`src/rtl/load_store_unit.sv`:
```
// Data-memory initiator: one load/store per request, RV64 lane extract/extend on loads,
// read-modify-write for sub-dword stores, single registered response per request.
module load_store_unit #(
    parameter int unsigned ADDR_W = 64,
    parameter bit          DEBUG  = 1'b0
) (
    input  logic              clk,
    input  logic              rst_n,
    input  logic              req_valid,
    output logic              req_ready,
    input  logic              req_is_store,
    input  logic [2:0]        req_funct3,
    input  logic [ADDR_W-1:0] req_addr,
    input  logic [63:0]       req_wdata,
    output logic              resp_valid,
    input  logic              resp_ready,
    output logic [63:0]       resp_rdata,
    output logic              resp_err,
    output logic              mem_read,
    output logic              mem_write,
    output logic [ADDR_W-1:0] mem_address,
    output logic [63:0]       mem_write_data,
    input  logic [63:0]       mem_read_data
);

    typedef enum logic [2:0] {StIdle, StLoad, StRmwRd, StWrite, StResp} state_e;

    state_e            state_q, state_d;
    logic [2:0]        funct3_q, funct3_d;
    logic [2:0]        off_q, off_d;
    logic [63:0]       wdata_q, wdata_d;
    logic              resp_valid_q, resp_valid_d;
    logic [63:0]       resp_rdata_q, resp_rdata_d;
    logic              resp_err_q, resp_err_d;
    logic              mem_read_q, mem_read_d;
    logic              mem_write_q, mem_write_d;
    logic [ADDR_W-1:0] mem_address_q, mem_address_d;
    logic [63:0]       mem_wdata_q, mem_wdata_d;

    logic        req_misaligned, req_illegal;
    logic [5:0]  lane_shift;
    logic [63:0] rd_shifted, load_data, lane_mask, merged;

    // Tracing is left to the surrounding environment; the flag only selects that behaviour.
    if (DEBUG) begin : g_debug
    end

    always_comb begin
        unique case (req_funct3[1:0])
            2'd0:    req_misaligned = 1'b0;
            2'd1:    req_misaligned = req_addr[0];
            2'd2:    req_misaligned = |req_addr[1:0];
            default: req_misaligned = |req_addr[2:0];
        endcase
        req_illegal = req_is_store ? req_funct3[2] : (req_funct3 == 3'd7);
    end

    always_comb begin
        lane_shift = {off_q, 3'b000};
        rd_shifted = mem_read_data >> lane_shift;
        unique case (funct3_q)
            3'd0:    load_data = {{56{rd_shifted[7]}}, rd_shifted[7:0]};
            3'd1:    load_data = {{48{rd_shifted[15]}}, rd_shifted[15:0]};
            3'd2:    load_data = {{32{rd_shifted[31]}}, rd_shifted[31:0]};
            3'd3:    load_data = rd_shifted;
            3'd4:    load_data = {56'd0, rd_shifted[7:0]};
            3'd5:    load_data = {48'd0, rd_shifted[15:0]};
            3'd6:    load_data = {32'd0, rd_shifted[31:0]};
            default: load_data = 64'd0;
        endcase
        unique case (funct3_q[1:0])
            2'd0:    lane_mask = 64'h0000_0000_0000_00ff;
            2'd1:    lane_mask = 64'h0000_0000_0000_ffff;
            2'd2:    lane_mask = 64'h0000_0000_ffff_ffff;
            default: lane_mask = '1;
        endcase
        lane_mask = lane_mask << lane_shift;
        merged    = (mem_read_data & ~lane_mask) | ((wdata_q << lane_shift) & lane_mask);
    end

    always_comb begin
        state_d       = state_q;
        funct3_d      = funct3_q;
        off_d         = off_q;
        wdata_d       = wdata_q;
        resp_valid_d  = resp_valid_q;
        resp_rdata_d  = resp_rdata_q;
        resp_err_d    = resp_err_q;
        mem_read_d    = 1'b0;
        mem_write_d   = 1'b0;
        mem_address_d = mem_address_q;
        mem_wdata_d   = mem_wdata_q;
        unique case (state_q)
            StIdle: begin
                if (req_valid) begin
                    funct3_d      = req_funct3;
                    off_d         = req_addr[2:0];
                    wdata_d       = req_wdata;
                    mem_address_d = {req_addr[ADDR_W-1:3], 3'b000};
                    if (req_misaligned || req_illegal) begin
                        state_d      = StResp;
                        resp_valid_d = 1'b1;
                        resp_err_d   = 1'b1;
                        resp_rdata_d = 64'd0;
                    end else if (!req_is_store) begin
                        state_d    = StLoad;
                        mem_read_d = 1'b1;
                    end else if (req_funct3 == 3'd3) begin
                        state_d     = StWrite;
                        mem_write_d = 1'b1;
                        mem_wdata_d = req_wdata;
                    end else begin
                        state_d    = StRmwRd;
                        mem_read_d = 1'b1;
                    end
                end
            end
            StLoad: begin
                state_d      = StResp;
                resp_valid_d = 1'b1;
                resp_err_d   = 1'b0;
                resp_rdata_d = load_data;
            end
            StRmwRd: begin
                state_d     = StWrite;
                mem_write_d = 1'b1;
                mem_wdata_d = merged;
            end
            StWrite: begin
                state_d      = StResp;
                resp_valid_d = 1'b1;
                resp_err_d   = 1'b0;
                resp_rdata_d = 64'd0;
            end
            StResp: begin
                if (resp_ready) begin
                    state_d      = StIdle;
                    resp_valid_d = 1'b0;
                    resp_err_d   = 1'b0;
                    resp_rdata_d = 64'd0;
                end
            end
            default: state_d = StIdle;
        endcase
    end

    always_ff @(posedge clk or negedge rst_n) begin
        if (!rst_n) begin
            state_q       <= StIdle;
            funct3_q      <= 3'd0;
            off_q         <= 3'd0;
            wdata_q       <= 64'd0;
            resp_valid_q  <= 1'b0;
            resp_rdata_q  <= 64'd0;
            resp_err_q    <= 1'b0;
            mem_read_q    <= 1'b0;
            mem_write_q   <= 1'b0;
            mem_address_q <= '0;
            mem_wdata_q   <= 64'd0;
        end else begin
            state_q       <= state_d;
            funct3_q      <= funct3_d;
            off_q         <= off_d;
            wdata_q       <= wdata_d;
            resp_valid_q  <= resp_valid_d;
            resp_rdata_q  <= resp_rdata_d;
            resp_err_q    <= resp_err_d;
            mem_read_q    <= mem_read_d;
            mem_write_q   <= mem_write_d;
            mem_address_q <= mem_address_d;
            mem_wdata_q   <= mem_wdata_d;
        end
    end

    assign req_ready      = (state_q == StIdle);
    assign resp_valid     = resp_valid_q;
    assign resp_rdata     = resp_rdata_q;
    assign resp_err       = resp_err_q;
    assign mem_read       = mem_read_q;
    assign mem_write      = mem_write_q;
    assign mem_address    = mem_address_q;
    assign mem_write_data = mem_wdata_q;

endmodule
```
`config.mk`:
```
export PLATFORM = asap7
export DESIGN_NAME = load_store_unit
export DESIGN_NICKNAME = d
export VERILOG_FILES = /design/src/rtl/load_store_unit.sv
export SDC_FILE = /design/constraint.sdc
export NUM_CORES = 1
export LEC_CHECK = 0
export ABC_AREA = 1
export BUFFER_PORTS_ARGS = -buffer_cell BUFx2_ASAP7_75t_R
export CORE_MARGIN = 1
export CORE_UTILIZATION = 35
export CORNER = TC
export DETAILED_ROUTE_END_ITERATION = 8
export PLACE_DENSITY_LB_ADDON = 0.15
export SLEW_MARGIN = 5
export SYNTH_ARGS = -nofsm -noshare
export SYNTH_HDL_FRONTEND = slang
export SYNTH_SLANG_ARGS = --single-unit
export TNS_END_PERCENT = 50
```
`constraint.sdc`:
```
# times in ps, capacitances in fF
create_clock -name clk -period 820 [get_ports clk]
set_input_delay 82 -clock clk [delete_from_list [all_inputs] [get_ports clk]]
set_output_delay 82 -clock clk [all_outputs]
set_load 1 [all_outputs]
```
== After elaboration in Yosys (flattened, before gate mapping) ==
Cells that the tools add are included.
Word-level totals
  RAM bits: 0
  input port bits: 200
  memories: 0
  latch bits: 0
  output and inout port bits: 197
  logic and storage cells: 90
  bits in read-only memories: 0
  flip-flop bits (word level): 266
Cells by class
  multiply operators: 0
  $lt $le $gt $ge: 0
  equal/unequal tests: 22
  reductions and logical operators: 16
  add/sub/neg operators: 0
  div/mod/pow operators: 0
  bitwise logic cells: 4
  shifts and indexed selects: 3
  muxes and demuxes: 34
Operators with widths (number)
  64-bit 2-to-1 mux: 7
  64-bit one-hot mux with 7 select lines: 1
  64-bit one-hot mux with 4 select lines: 1
  64-bit one-hot mux with 3 select lines: 1
  64-bit AND: 2
  64-bit one-hot mux with 2 select lines: 1
  64-bit by 6-bit << shifter with 64-bit output: 2
  64-bit NOT: 1
  64-bit OR: 1
  64-bit by 6-bit right shift with 64-bit output: 1
  3-bit by 2-bit equality test with 1-bit output, second input constant: 5
  3-bit equality test, second input constant: 5
  1-bit 2-to-1 mux: 14
  3-bit one-hot mux with 4 select lines: 1
  3-bit 2-to-1 mux: 3
  1-bit one-hot mux with 3 select lines: 3
  4-bit AND reduction: 2
  3-bit by 1-bit equality test with 1-bit output, second input constant: 2
  3-bit zero test: 2
  2-bit by 1-bit != test with 1-bit output, second input constant: 3
  2-bit != test, second input constant: 3
  5-bit AND reduction: 1
  2-bit by 1-bit equality test with 1-bit output, second input constant: 2
  2-bit equality test, second input constant: 2
  10 further kinds: 13

== Depth between registers and ports, before layout ==
Gate-level depths: netlist of run 1.
  depth in word-level cells: 7
  mapped depth: 11
  mapped depth without buffers: 9

== Worst setup path before layout of run 1 ==
No wires, ideal clock.
  kind: input -> register
  from: input port req_funct3[1]
  to: register resp_rdata_q[16] (netlist: resp_rdata[16])
  data arrival time: 283.5 ps
  data required time: 791.7 ps
  cell stages on the path: 10
  setup time: 28.3 ps
  path buffers: 2
  slack: 508.2 ps
  cell sequence: AND2x2 -> OA21x2 -> NOR2x1 -> AND2x2 -> NOR2x1 -> INVx1 -> BUFx3 -> BUFx4f -> NAND2x1 -> OAI21x1
On the way
  longest elaborated chain between the ends: 5
  elaborated cells on any way between the ends: 9
  classes of those cells: 4 x eq/ne; 2 x mux; 3 x reduce/logical
Ends and longest elaborated chain
  start, declared: line 12  | input logic [2:0] req_funct3,
  2-bit equality test, or another cell as far along: line 49  | unique case (req_funct3[1:0])
  1-bit one-hot mux with 3 select lines or 1-bit 2-to-1 mux (tied branches): line 49, 55
  1-bit logical OR (*): line 100  | if (req_misaligned || req_illegal) begin
  2-bit by 1-bit != test with 1-bit output (no line) (*)
  4-bit AND reduction (no line) (*)
  end signal, assigned: line 166  | resp_rdata_q <= resp_rdata_d;
  end, declared: line 33  | logic [63:0] resp_rdata_q, resp_rdata_d;
Every way passes the cells marked *; elsewhere a longest branch is shown, timed or not.
A chain may end at the register's enable or synchronous reset.

== Worst setup path after layout of run 1 ==
  from: register off_q[2]
  to: register resp_rdata_q[41] (netlist: resp_rdata[41])
On the way
  longest elaborated chain between the ends: 3
Ends and longest elaborated chain
  start, declared: line 30  | logic [2:0] off_q, off_d;
  start signal, assigned: line 151  | off_q <= 3'd0;
  start signal, assigned: line 163  | off_q <= off_d;
  64-bit by 6-bit right shift with 64-bit output: line 60  | rd_shifted = mem_read_data >> lane_shift;
  64-bit one-hot mux with 7 select lines: line 61  | unique case (funct3_q)
  64-bit one-hot mux with 4 select lines: line 93  | unique case (state_q)
Every way passes these cells.

==> results of run 1 <==
-- metal layers --
layer / wire [µm] / vias to the layer above / global-route usage
M7: 0 / - / 0
M4: 1078 / 260 / 0.04790
M3: 4069 / 1560 / 0.2281
M5: 377 / 6 / 0.02988
M1: - / 7732 / -
M6: 1 / 0 / 0
M2: 3432 / 12310 / 0.2830
-- worst paths after layout --
| path | from | to | slack [ps] | cells past startpoint |
|---|---|---|---|---|
| worst max-delay path | off_q[2]$_DFFE_PN0P_ | resp_rdata[41]$_DFFE_PN0P_ | 252 | 9 |
| worst min-delay path | rst_n | resp_rdata[55]$_DFFE_PN0P_ | 8 | 2 |
| worst max register to register | off_q[2]$_DFFE_PN0P_ | resp_rdata[41]$_DFFE_PN0P_ | 252 | 9 |
| worst min register to register | resp_rdata[28]$_DFFE_PN0P_ | resp_rdata[28]$_DFFE_PN0P_ | 57 | 1 |
| max in group asynchronous | rst_n | mem_address[36]$_DFFE_PN0P_ | 595 | 3 |
| min in group clk | req_wdata[27] | wdata_q[27]$_DFFE_PN0P_ | 14 | 2 |
-- layout by cell type (no fill, tap or decap), types with 7 or more instances in the layout --
master | netlist | final
NAND2x1 | 214 | 214
INVx3 | 4 | 8
INVx1 | 295 | 292
NAND3x1 | 10 | 10
AO22x1 | 14 | 14
DFFASRHQNx1 | 266 | 266
NOR2x1 | 196 | 196
OR2x2 | 8 | 8
TIEHIx1 | 1 | 266
BUFx3 | 21 | 16
AND3x1 | 133 | 133
AO21x1 | 255 | 255
AOI21x1 | 131 | 131
AO32x1 | 7 | 7
BUFx8 | 0 | 8
OR4x1 | 9 | 9
OR3x1 | 15 | 15
INVx2 | 8 | 9
BUFx16f | 0 | 18
BUFx2 | 118 | 393
OA21x2 | 84 | 84
OAI21x1 | 194 | 194
AND2x2 | 96 | 96
-- sequential cells by signal (all words and copies together), names as in the netlist --
| name | flops |
|---|---|
| wdata_q | 64 |
| resp_err | 1 |
| off_q | 3 |
| funct3_q | 3 |
| resp_rdata | 64 |
| mem_write_data | 64 |
| mem_write | 1 |
| state_q | 3 |
| resp_valid | 1 |
| mem_read | 1 |
| mem_address | 61 |
-- per-stage QoR --
stage / cell area, µm² / worst slack, ps / total power (W) / util
final: 311.2 / 252.3 / 0.002726 / 0.4152
after CTS: 310.5 / 265.9 / 0.002706 / 0.4143
after global placement: 303.0 / 269.6 / 0.002372 / 0.4043
after global routing: 311.2 / 230.8 / 0.002818 / 0.4152
after detailed placement: 303.0 / 263.3 / 0.002375 / 0.4043
after floorplan: 277.5 / 508.2 / 0.002055 / -
-- logic make-up (layout without fill, tap and decap cells) --
family / count (synthesis) / in the layout / synth area share
compound gates: 709 / 709 / 0.2830
simple gates: 697 / 697 / 0.2370
buf+inv: 465 / 756 / 0.1003
flops: 266 / 266 / 0.3793
other cells: 2 / 269 / 0.0003291
-- critical path: stages (launching register included) --
cell and delay, ps:
DFFASRHQNx1 67, BUFx3 76, INVx3 107, NOR2x1 37
INVx2 45, OAI21x1 30, OAI21x1 19, NAND3x2 84
OAI21x1 29, NAND2x1 18
-- timing repair --
item / CTS / global route
hold endpoints to repair: 10 / 0
hold buffers: 1 / 0
setup buffers: 0 / 0
setup endpoints to repair: 0 / 0
-- power by group --
group          switching [W]  leakage (nW)  internal, W
registers           0.000112          43.8     0.000596
clock network       0.000152          11.3     0.000178
logic                0.00105           158     0.000640
-- layout make-up --
class / instances / share of cell area
Clock buffer: 25 / 0.02174
Tie cell: 269 / 0.03781
Multi-Input combinational cell: 1406 / 0.4442
Sequential cell: 266 / 0.3240
Timing Repair Buffer: 418 / 0.1022
Inverter: 307 / 0.04414
Clock inverter: 6 / 0.002155
Tap cell: 253 / 0.02371
==> metrics.txt, run 1 <==
# TYPE chip_impl_metric gauge
chip_impl_metric{name="cap_violations",unit=""} 0
chip_impl_metric{name="leakagePower",unit="nW"} 213.2
chip_impl_metric{name="gp_congestion",unit=""} 0.6524
chip_impl_metric{name="io-pin-count",unit=""} 397
chip_impl_metric{name="cts.reportedPaths.clkPinSlew",unit="ps"} 17
chip_impl_metric{name="timing.final.hold_violations",unit=""} 0
chip_impl_metric{name="drc_errors",unit=""} 0
chip_impl_metric{name="post_detail_place_hpwl",unit="µm"} 7029
chip_impl_metric{name="layout.filler_cells",unit=""} 4107
chip_impl_metric{name="floorplan.die_area",unit="µm²"} 873.7
chip_impl_metric{name="netlist_instances",unit=""} 2139
chip_impl_metric{name="synth.lib_cells_used.distinct",unit=""} 37
chip_impl_metric{name="max_slew.worst_pin.slew",unit="ps"} 281.0
chip_impl_info{name="startpoint_kind_of_the_worst_setup_timing_path",value="register"} 1
chip_impl_metric{name="nets",unit=""} 2886
chip_impl_metric{name="grt_pass1_wl",unit="µm"} 12600
chip_impl_metric{name="timing_max_transition_violations_final",unit=""} 0
chip_impl_metric{name="synthDominantCellAreaShare",unit=""} 0.3793
chip_impl_info{name="hold_path_class",value="in2async"} 1
chip_impl_metric{name="first_global_vias",unit=""} 19160
chip_impl_info{name="clock_tree_from_tritoncts",value="built"} 1
chip_impl_metric{name="drt-initial-drc-count",unit=""} 484
chip_impl_metric{name="chipHeight",unit="µm"} 29.56
chip_impl_metric{name="ys_warns",unit=""} 1
chip_impl_metric{name="synth.cell_area",unit="µm²"} 265.8
chip_impl_metric{name="post-route-period-util",unit=""} 0.6923
chip_impl_metric{name="layout-area-overhead-vs-synth",unit="%"} 17.06
chip_impl_metric{name="insertion_delay",unit="ps"} 90
chip_impl_metric{name="finalSetupTns",unit="ps"} 0
chip_impl_metric{name="cts.repair.resized",unit=""} 0
chip_impl_metric{name="die_width",unit="µm"} 29.56
chip_impl_metric{name="routed_wire_length_per_instance",unit="µm"} 3.037
chip_impl_metric{name="cp_data_arrival_time",unit="ps"} 637
chip_impl_metric{name="maximum_number_of_pins_on_one_net_before_global_route_repair",unit=""} 102
chip_impl_info{name="post_synth_most_frequent_cells",value="INVx1, DFFASRHQNx1, AO21x1"} 1
chip_impl_info{name="timing.setup.critical_path_class",value="reg2reg"} 1
chip_impl_metric{name="timing.fmax",unit="MHz"} 1761
chip_impl_metric{name="final_period_minus_worst_setup_slack",unit="ps"} 567.7
chip_impl_metric{name="ys_async_sr_fraction",unit=""} 1.000
chip_impl_metric{name="core_area",unit="µm²"} 749.5
chip_impl_metric{name="drt-pass1-iter-count",unit=""} 5
chip_impl_metric{name="cts_buffers",unit=""} 18
chip_impl_metric{name="overflow",unit=""} 0
chip_impl_info{name="cts-root-buf",value="BUFx8"} 1
chip_impl_metric{name="port_buffers",unit=""} 393
chip_impl_metric{name="final-setup-viol-count",unit=""} 0
chip_impl_metric{name="num_rows",unit=""} 101
chip_impl_metric{name="detail-route-antenna-nets",unit=""} 0
chip_impl_metric{name="finalHoldWorstSlack",unit="ps"} 8.155
chip_impl_metric{name="layout.area.seq",unit="µm²"} 100.8
chip_impl_metric{name="power.ir.vdd_worst",unit="mV"} 3.786
chip_impl_metric{name="post_layout_nonfiller_instances",unit=""} 2950
chip_impl_metric{name="htree_levels",unit=""} 1
chip_impl_metric{name="clock_sink_count",unit=""} 266
chip_impl_metric{name="cts-root-to-sink-buffers",unit=""} 3
chip_impl_metric{name="powerDensity",unit="mW/mm²"} 8759
chip_impl_info{name="ys_top_cells_by_area",value="DFFASRHQNx1, OAI21x1, AO21x1, NAND2x1, NOR2x1"} 1
chip_impl_metric{name="avgSynthCellArea",unit="µm²"} 0.1243
chip_impl_info{name="synth_area_leader_cell",value="DFFASRHQNx1"} 1
chip_impl_info{name="synth_top_flop_cell",value="DFFASRHQNx1"} 1
chip_impl_metric{name="routed-via-count",unit=""} 21870
chip_impl_metric{name="yosysSeqAreaShare",unit=""} 0.3793
chip_impl_metric{name="floorplan.initialDensity",unit=""} 0.3546
chip_impl_info{name="synthMostInstantiatedCell",value="INVx1"} 1
chip_impl_metric{name="synth-seq-cells",unit=""} 266
chip_impl_metric{name="via_per_inst",unit=""} 7.412
chip_impl_info{name="grt_setup_unrepaired",value="no"} 1
chip_impl_metric{name="gr-usage-all-layers",unit=""} 0.1195
chip_impl_metric{name="totalWireLength",unit="µm"} 8959
chip_impl_metric{name="antenna_cells",unit=""} 0
chip_impl_metric{name="placed_cells_incl_taps",unit=""} 2916
chip_impl_metric{name="drive_above_1_share",unit=""} 0.2481
chip_impl_metric{name="timing.critical_path.required",unit="ps"} 889
chip_impl_info{name="status",value="complete, no violations"} 1
chip_impl_metric{name="critical_path.max_fanout",unit=""} 44
chip_impl_info{name="timing.critical_path.to_type",value="register"} 1
chip_impl_metric{name="slew_headroom",unit=""} 0.1217
chip_impl_metric{name="multi_input_comb_area",unit="µm²"} 138.2
chip_impl_metric{name="final.setup_skew",unit="ps"} 9.200
Note: power is estimated with default switching activity, not from simulation.
==> run 2: changes to the inputs <==
--- a/config.mk
+++ b/config.mk
@@ -5,7 +5,7 @@
 export SDC_FILE = /design/constraint.sdc
 export NUM_CORES = 1
 export LEC_CHECK = 0
-export ABC_AREA = 1
+export ABC_AREA = 0
 export BUFFER_PORTS_ARGS = -buffer_cell BUFx2_ASAP7_75t_R
 export CORE_MARGIN = 1
 export CORE_UTILIZATION = 35
==> constraint.sdc (replaced) <==
# times in ps, capacitances in fF
create_clock -name clk -period 513 [get_ports clk]
set_input_delay 51.3 -clock clk [delete_from_list [all_inputs] [get_ports clk]]
set_output_delay 51.3 -clock clk [all_outputs]
set_load 1 [all_outputs]
==> metrics.txt, run 2 <==
# TYPE chip_impl_metric gauge
chip_impl_metric{name="first_global_vias",unit=""} 19730
chip_impl_metric{name="drt-pass1-iter-count",unit=""} 4
chip_impl_metric{name="avgSynthCellArea",unit="µm²"} 0.1306
chip_impl_metric{name="cts-root-to-sink-buffers",unit=""} 3
chip_impl_metric{name="wl_m4",unit="µm"} 1026
chip_impl_metric{name="drive_above_1_share",unit=""} 0.4091
chip_impl_metric{name="cts_buffers",unit=""} 18
chip_impl_metric{name="timing.fmax",unit="MHz"} 1956
chip_impl_metric{name="post_layout_nonfiller_instances",unit=""} 2920
chip_impl_metric{name="final_period_minus_worst_setup_slack",unit="ps"} 511.2
chip_impl_metric{name="layout.filler_cells",unit=""} 3960
chip_impl_metric{name="detail-route-antenna-nets",unit=""} 0
chip_impl_metric{name="maximum_number_of_pins_on_one_net_before_global_route_repair",unit=""} 180
chip_impl_metric{name="power.ir.vdd_worst",unit="mV"} 4.315
chip_impl_info{name="layout_commonest_cell",value="BUFx2"} 1
chip_impl_info{name="ys_top_cells_by_area",value="DFFASRHQNx1, AO21x1, AND2x2, OA211x2, INVx1"} 1
chip_impl_metric{name="grt_pass1_wl",unit="µm"} 12370
chip_impl_metric{name="wl_m2",unit="µm"} 3291
chip_impl_metric{name="leakagePower",unit="nW"} 221.4
chip_impl_metric{name="floorplan.die_area",unit="µm²"} 829.8
chip_impl_info{name="post_synth_most_frequent_cells",value="AO21x1, INVx1, DFFASRHQNx1"} 1
chip_impl_info{name="timing.setup.critical_path_class",value="reg2reg"} 1
chip_impl_metric{name="cts.reportedPaths.clkPinSlew",unit="ps"} 17
chip_impl_metric{name="layout.area.seq",unit="µm²"} 100.8
chip_impl_info{name="hold_path_class",value="in2async"} 1
chip_impl_metric{name="timing.final.hold_violations",unit=""} 0
chip_impl_metric{name="die_width",unit="µm"} 28.81
chip_impl_metric{name="htree_levels",unit=""} 1
chip_impl_metric{name="cp_data_arrival_time",unit="ps"} 578
chip_impl_info{name="grt_setup_unrepaired",value="no"} 1
chip_impl_metric{name="chipHeight",unit="µm"} 28.81
chip_impl_metric{name="slew_headroom",unit=""} 0.2388
chip_impl_metric{name="powerDensity",unit="mW/mm²"} 14070
chip_impl_metric{name="timing.critical_path.required",unit="ps"} 580
chip_impl_metric{name="worst-r2r-cell-count",unit=""} 8
chip_impl_info{name="synth_top_flop_cell",value="DFFASRHQNx1"} 1
chip_impl_metric{name="finalSetupTns",unit="ps"} 0
chip_impl_metric{name="final.setup_skew",unit="ps"} 9.501
chip_impl_metric{name="insertion_delay",unit="ps"} 92
chip_impl_metric{name="gr-usage-all-layers",unit=""} 0.1210
chip_impl_metric{name="layout-area-overhead-vs-synth",unit="%"} 24.00
chip_impl_metric{name="via_per_inst",unit=""} 7.488
chip_impl_info{name="synthMostInstantiatedCell",value="AO21x1"} 1
chip_impl_metric{name="post-route-period-util",unit=""} 0.9965
chip_impl_info{name="status",value="complete, no violations"} 1
chip_impl_metric{name="routed-via-count",unit=""} 21870
chip_impl_metric{name="total_power",unit="W"} 0.004388
chip_impl_metric{name="gp_congestion",unit=""} 0.6240
chip_impl_metric{name="synth-seq-cells",unit=""} 266
chip_impl_metric{name="netlist_instances",unit=""} 1926
chip_impl_metric{name="post_detail_place_hpwl",unit="µm"} 6576
chip_impl_metric{name="num_rows",unit=""} 98
chip_impl_metric{name="max_slew.worst_pin.slew",unit="ps"} 243.6
chip_impl_metric{name="critical_path.max_fanout",unit=""} 64
chip_impl_metric{name="nets",unit=""} 2864
chip_impl_metric{name="antenna_cells",unit=""} 0
chip_impl_metric{name="drt-initial-drc-count",unit=""} 666
chip_impl_info{name="cts-root-buf",value="BUFx8"} 1
chip_impl_metric{name="cap_violations",unit=""} 0
chip_impl_metric{name="yosysSeqAreaShare",unit=""} 0.4009
chip_impl_metric{name="ys_warns",unit=""} 1
chip_impl_info{name="timing.critical_path.to_type",value="register"} 1
chip_impl_info{name="clock_tree_from_tritoncts",value="built"} 1
chip_impl_metric{name="floorplan.initialDensity",unit=""} 0.3556
chip_impl_info{name="final_cell_mix",value="BUFx2, AO21x1, INVx1"} 1
chip_impl_info{name="startpoint_kind_of_the_worst_setup_timing_path",value="register"} 1
chip_impl_metric{name="port_buffers",unit=""} 393
chip_impl_info{name="synth_area_leader_cell",value="DFFASRHQNx1"} 1
chip_impl_metric{name="overflow",unit=""} 0
chip_impl_metric{name="multi_input_comb_area",unit="µm²"} 125.8
chip_impl_metric{name="synthDominantCellAreaShare",unit=""} 0.4009
chip_impl_metric{name="final-setup-viol-count",unit=""} 0
chip_impl_metric{name="synth.cell_area",unit="µm²"} 251.5
chip_impl_metric{name="totalWireLength",unit="µm"} 8652
chip_impl_metric{name="drc_errors",unit=""} 0
chip_impl_metric{name="ys_async_sr_fraction",unit=""} 1.000
chip_impl_metric{name="dr_wl_m3",unit="µm"} 3982
chip_impl_metric{name="placed_cells_incl_taps",unit=""} 2705
chip_impl_metric{name="routed_wire_length_per_instance",unit="µm"} 2.963
chip_impl_metric{name="synth.lib_cells_used.distinct",unit=""} 40
chip_impl_metric{name="core_area",unit="µm²"} 707.3
chip_impl_metric{name="timing_max_transition_violations_final",unit=""} 0
chip_impl_metric{name="io-pin-count",unit=""} 397
chip_impl_metric{name="clock_sink_count",unit=""} 266
-- run 2: worst max-delay path: stages (launching register included) --
cell	delay [ps]
DFFASRHQNx1	97
BUFx10	52
BUFx6f	51
NAND3x1	108
NAND2x1	17
OA211x2	41
INVx1	10
OA211x2	26
AO21x1	17
-- run 2: per-stage QoR --
step                setup slack [ps]    util  area (µm²)  hold slack [ps]
floorplan                      183.7       -       263.2            30.14
finish                         1.821  0.4410       311.9            5.967
global route                   10.58  0.4410       311.9           0.8144
CTS                            42.39  0.4400       311.2          0.01001
global placement               60.28  0.4109       290.6            57.33
detailed placement             49.42  0.4109       290.6            57.18
-- run 2: metal layers --
metal / up-vias / part of all wire / GRT usage
M4: 277 / 0.12 / 0.04597
M2: 12250 / 0.38 / 0.2842
M7: - / 0 / 0
M5: 4 / 0.041 / 0.03026
M6: 0 / 0 / 0
M1: 7744 / - / -
M3: 1593 / 0.46 / 0.2341
-- run 2: kinds of logic (layout without fill, tap and decap cells) --
logic type | Yosys count | in the layout | share of synthesized area
compound gates | 715 | 715 | 0.3177
simple gates | 506 | 506 | 0.1825
buf+inv | 437 | 918 | 0.09860
flops | 266 | 266 | 0.4009
other cells | 2 | 269 | 0.0003478
-- run 2: what timing repair did --
item,CTS,global route
hold buffers,180,4
setup buffers,0,0
endpoints found under the hold margin,245,4
-- run 2: worst paths after layout --
check | from | endpoint | slack, ps
hold / removal | rst_n | wdata_q[39]$_DFFE_PN0P_ | 6
hold reg to reg | resp_rdata[7]$_DFFE_PN0P_ | resp_rdata[7]$_DFFE_PN0P_ | 56
min in group clk | req_wdata[16] | wdata_q[16]$_DFFE_PN0P_ | 6
setup reg to reg | off_q[0]$_DFFE_PN0P_ | mem_write_data[7]$_DFFE_PN0P_ | 2
max in group asynchronous | rst_n | mem_write_data[44]$_DFFE_PN0P_ | 393
setup / recovery | off_q[0]$_DFFE_PN0P_ | mem_write_data[7]$_DFFE_PN0P_ | 2
-- run 2: area by class of cell --
type | count | area share
multi-input cells | 1221 | 0.4033
clock inverters | 3 | 0.001543
tie cells | 269 | 0.03772
flip-flops and latches | 266 | 0.3233
well taps | 246 | 0.02300
repair buffers | 615 | 0.1505
inverters | 273 | 0.03861
clock buffers | 27 | 0.02202
-- run 2: power breakdown --
part	switching, W	internal (W)
logic	0.00144	0.00125
registers	0.000214	0.000966
clock network	0.000232	0.000281
==> run 3: changes to the inputs <==
--- a/config.mk
+++ b/config.mk
@@ -11,7 +11,7 @@
 export CORE_UTILIZATION = 35
 export CORNER = TC
 export DETAILED_ROUTE_END_ITERATION = 8
-export PLACE_DENSITY_LB_ADDON = 0.15
+export PLACE_DENSITY_LB_ADDON = 0.05
 export SLEW_MARGIN = 5
 export SYNTH_ARGS = -nofsm -noshare
 export SYNTH_HDL_FRONTEND = slang
==> metrics.txt, run 3 (synthesized netlist as in run 2, its figures left out) <==
# TYPE chip_impl_metric gauge
chip_impl_info{name="final_cell_mix",value="BUFx2, AO21x1, INVx1"} 1
chip_impl_metric{name="gp_congestion",unit=""} 0.6221
chip_impl_metric{name="combinationalPowerShare",unit=""} 0.619
chip_impl_info{name="timing.setup.critical_path_class",value="reg2reg"} 1
chip_impl_metric{name="timing.final.hold_violations",unit=""} 0
chip_impl_metric{name="worstPathBufferInverterCount",unit=""} 4
chip_impl_metric{name="post_detail_place_hpwl",unit="µm"} 6766
chip_impl_metric{name="chipHeight",unit="µm"} 28.81
chip_impl_metric{name="timing.fmax",unit="MHz"} 2203
chip_impl_metric{name="insertion_delay",unit="ps"} 91
chip_impl_info{name="cts-root-buf",value="BUFx8"} 1
chip_impl_metric{name="timing.critical_path.required",unit="ps"} 580
chip_impl_metric{name="antenna_cells",unit=""} 0
chip_impl_metric{name="total_switching_power",unit="W"} 0.001913
chip_impl_metric{name="drive_above_1_share",unit=""} 0.4080
chip_impl_metric{name="layout-area-overhead-vs-synth",unit="%"} 23.54
chip_impl_metric{name="cts_buffers",unit=""} 18
chip_impl_metric{name="powerDensity",unit="mW/mm²"} 14170
chip_impl_info{name="crit_chain",value="BUFx6f, INVx3, BUFx3, AOI21x1, AOI21x1, NAND3x1, BUFx6f, OA211x2, OAI22x1"} 1
chip_impl_metric{name="routed_wire_length_per_instance",unit="µm"} 3.077
chip_impl_metric{name="clock_sink_count",unit=""} 266
chip_impl_metric{name="netSwitchingFraction",unit=""} 0.4344
chip_impl_metric{name="pwr-share-clk",unit=""} 0.117
chip_impl_metric{name="final-setup-viol-count",unit=""} 0
chip_impl_metric{name="power.ir.vdd_worst",unit="mV"} 5.743
chip_impl_info{name="clock_tree_from_tritoncts",value="built"} 1
chip_impl_metric{name="maximum_number_of_pins_on_one_net_before_global_route_repair",unit=""} 129
chip_impl_metric{name="num_rows",unit=""} 98
chip_impl_metric{name="floorplan.initialDensity",unit=""} 0.3556
chip_impl_metric{name="layout.filler_cells",unit=""} 3977
chip_impl_metric{name="detail-route-antenna-nets",unit=""} 0
chip_impl_metric{name="totalWireLength",unit="µm"} 8969
chip_impl_metric{name="gr-usage-all-layers",unit=""} 0.1251
chip_impl_metric{name="slew_headroom",unit=""} 0.06282
chip_impl_metric{name="drc_errors",unit=""} 0
chip_impl_metric{name="cp_data_arrival_time",unit="ps"} 521
chip_impl_metric{name="via_per_inst",unit=""} 7.575
chip_impl_metric{name="layout.area.seq",unit="µm²"} 100.8
chip_impl_metric{name="finalSetupTns",unit="ps"} 0
chip_impl_metric{name="internal-power",unit="W"} 0.002491
chip_impl_metric{name="port_buffers",unit=""} 393
chip_impl_metric{name="fin_area",unit="µm²"} 310.7
chip_impl_metric{name="grt_pass1_wl",unit="µm"} 12690
chip_impl_metric{name="cts-root-to-sink-buffers",unit=""} 3
chip_impl_metric{name="timing_max_transition_violations_final",unit=""} 0
chip_impl_info{name="grt_setup_unrepaired",value="no"} 1
chip_impl_metric{name="leakagePower",unit="nW"} 220.0
chip_impl_info{name="status",value="complete, no violations"} 1
chip_impl_metric{name="io-pin-count",unit=""} 397
chip_impl_metric{name="drt-pass1-iter-count",unit=""} 4
chip_impl_metric{name="nets",unit=""} 2857
chip_impl_metric{name="power_frac_seq",unit=""} 0.264
chip_impl_metric{name="final_period_minus_worst_setup_slack",unit="ps"} 453.9
chip_impl_info{name="critPathSlowestCell",value="DFFASRHQNx1"} 1
chip_impl_metric{name="htree_levels",unit=""} 1
chip_impl_info{name="startpoint_kind_of_the_worst_setup_timing_path",value="register"} 1
chip_impl_metric{name="core_area",unit="µm²"} 707.3
chip_impl_metric{name="multi_input_comb_area",unit="µm²"} 125.8
chip_impl_metric{name="cts.reportedPaths.clkPinSlew",unit="ps"} 16
chip_impl_info{name="timing.critical_path.to_type",value="register"} 1
chip_impl_metric{name="critical_path.max_fanout",unit=""} 47
chip_impl_metric{name="cp_slowest_stage_delay",unit="ps"} 65
chip_impl_metric{name="floorplan.die_area",unit="µm²"} 829.8
chip_impl_metric{name="die_width",unit="µm"} 28.81
chip_impl_metric{name="routed-via-count",unit=""} 22080
chip_impl_metric{name="final.setup_skew",unit="ps"} 8.082
chip_impl_metric{name="placed_cells_incl_taps",unit=""} 2709
chip_impl_info{name="critPathTopFamily",value="buffers and inverters"} 1
chip_impl_metric{name="max_slew.worst_pin.slew",unit="ps"} 299.9
chip_impl_metric{name="drt-initial-drc-count",unit=""} 492
chip_impl_metric{name="post-cts-setup-buffers",unit=""} 0
chip_impl_metric{name="post_layout_nonfiller_instances",unit=""} 2915
chip_impl_metric{name="post_dp_area",unit="µm²"} 290.8
chip_impl_info{name="hold_path_class",value="in2reg"} 1
chip_impl_metric{name="first_global_vias",unit=""} 19590
chip_impl_info{name="layout_commonest_cell",value="BUFx2"} 1
chip_impl_metric{name="overflow",unit=""} 0
chip_impl_metric{name="cap_violations",unit=""} 0
chip_impl_metric{name="post-route-period-util",unit=""} 0.8848
run 3: what timing repair did:
item,CTS,global route
resized for setup,0,0
hold buffers,174,0
hold endpoints to repair,260,0
run 3: area by class of cell:
| class | instances | share of cell area |
|---|---|---|
| multi-input combinational | 1221 | 0.4048 |
| tie | 269 | 0.03787 |
| tap | 246 | 0.02309 |
| clock inverter | 6 | 0.001642 |
| sequential | 266 | 0.3245 |
| timing repair buffer | 608 | 0.1477 |
| clock buffer | 26 | 0.02158 |
| inverter | 273 | 0.03876 |
run 3: final timing paths:
check,startpoint,endpoint,slack (ps),depth (start not counted)
min in group asynchronous,rst_n,mem_write_data[8]$_DFFE_PN0P_,12,3
setup / recovery,off_q[0]$_DFFE_PN0P_,resp_rdata[15]$_DFFE_PN0P_,59,9
hold / removal,req_wdata[20],mem_write_data[20]$_DFFE_PN0P_,5,4
setup reg to reg,off_q[0]$_DFFE_PN0P_,resp_rdata[15]$_DFFE_PN0P_,59,9
max in group asynchronous,rst_n,resp_rdata[55]$_DFFE_PN0P_,369,4
hold reg to reg,resp_rdata[14]$_DFFE_PN0P_,resp_rdata[14]$_DFFE_PN0P_,56,1
run 3: through the flow:
step	util	total power [W]	hold slack (ps)	worst slack [ps]
floorplan	-	0.003282	30.14	183.7
global placement	0.4112	0.003847	57.41	84.72
detailed placement	0.4112	0.003850	57.23	74.20
CTS	0.4393	0.004394	0.03859	73.09
global route	0.4393	0.004553	0.1798	54.12
finish	0.4393	0.004404	4.837	59.12
run 3: power by group through the flow:
stage,clock (W),combinational (W),sequential (W)
floorplan,0,0.00216,0.00112
global placement,0,0.00267,0.00118
detailed placement,0,0.00267,0.00118
CTS,0.000523,0.00271,0.00116
global route,0.000541,0.00283,0.00118
finish,0.000515,0.00273,0.00116
run 3: layer usage:
metal	global-route usage	wire, µm
M2	0.2923	3494
M3	0.2428	4129
M4	0.04741	960
M5	0.03199	384
M6	0	0
M7	0	0
run 3: tightest hold or removal path, stage by stage:
cell	delay (ps)
BUFx2	15
BUFx2	21
INVx1	10
AOI21x1	10
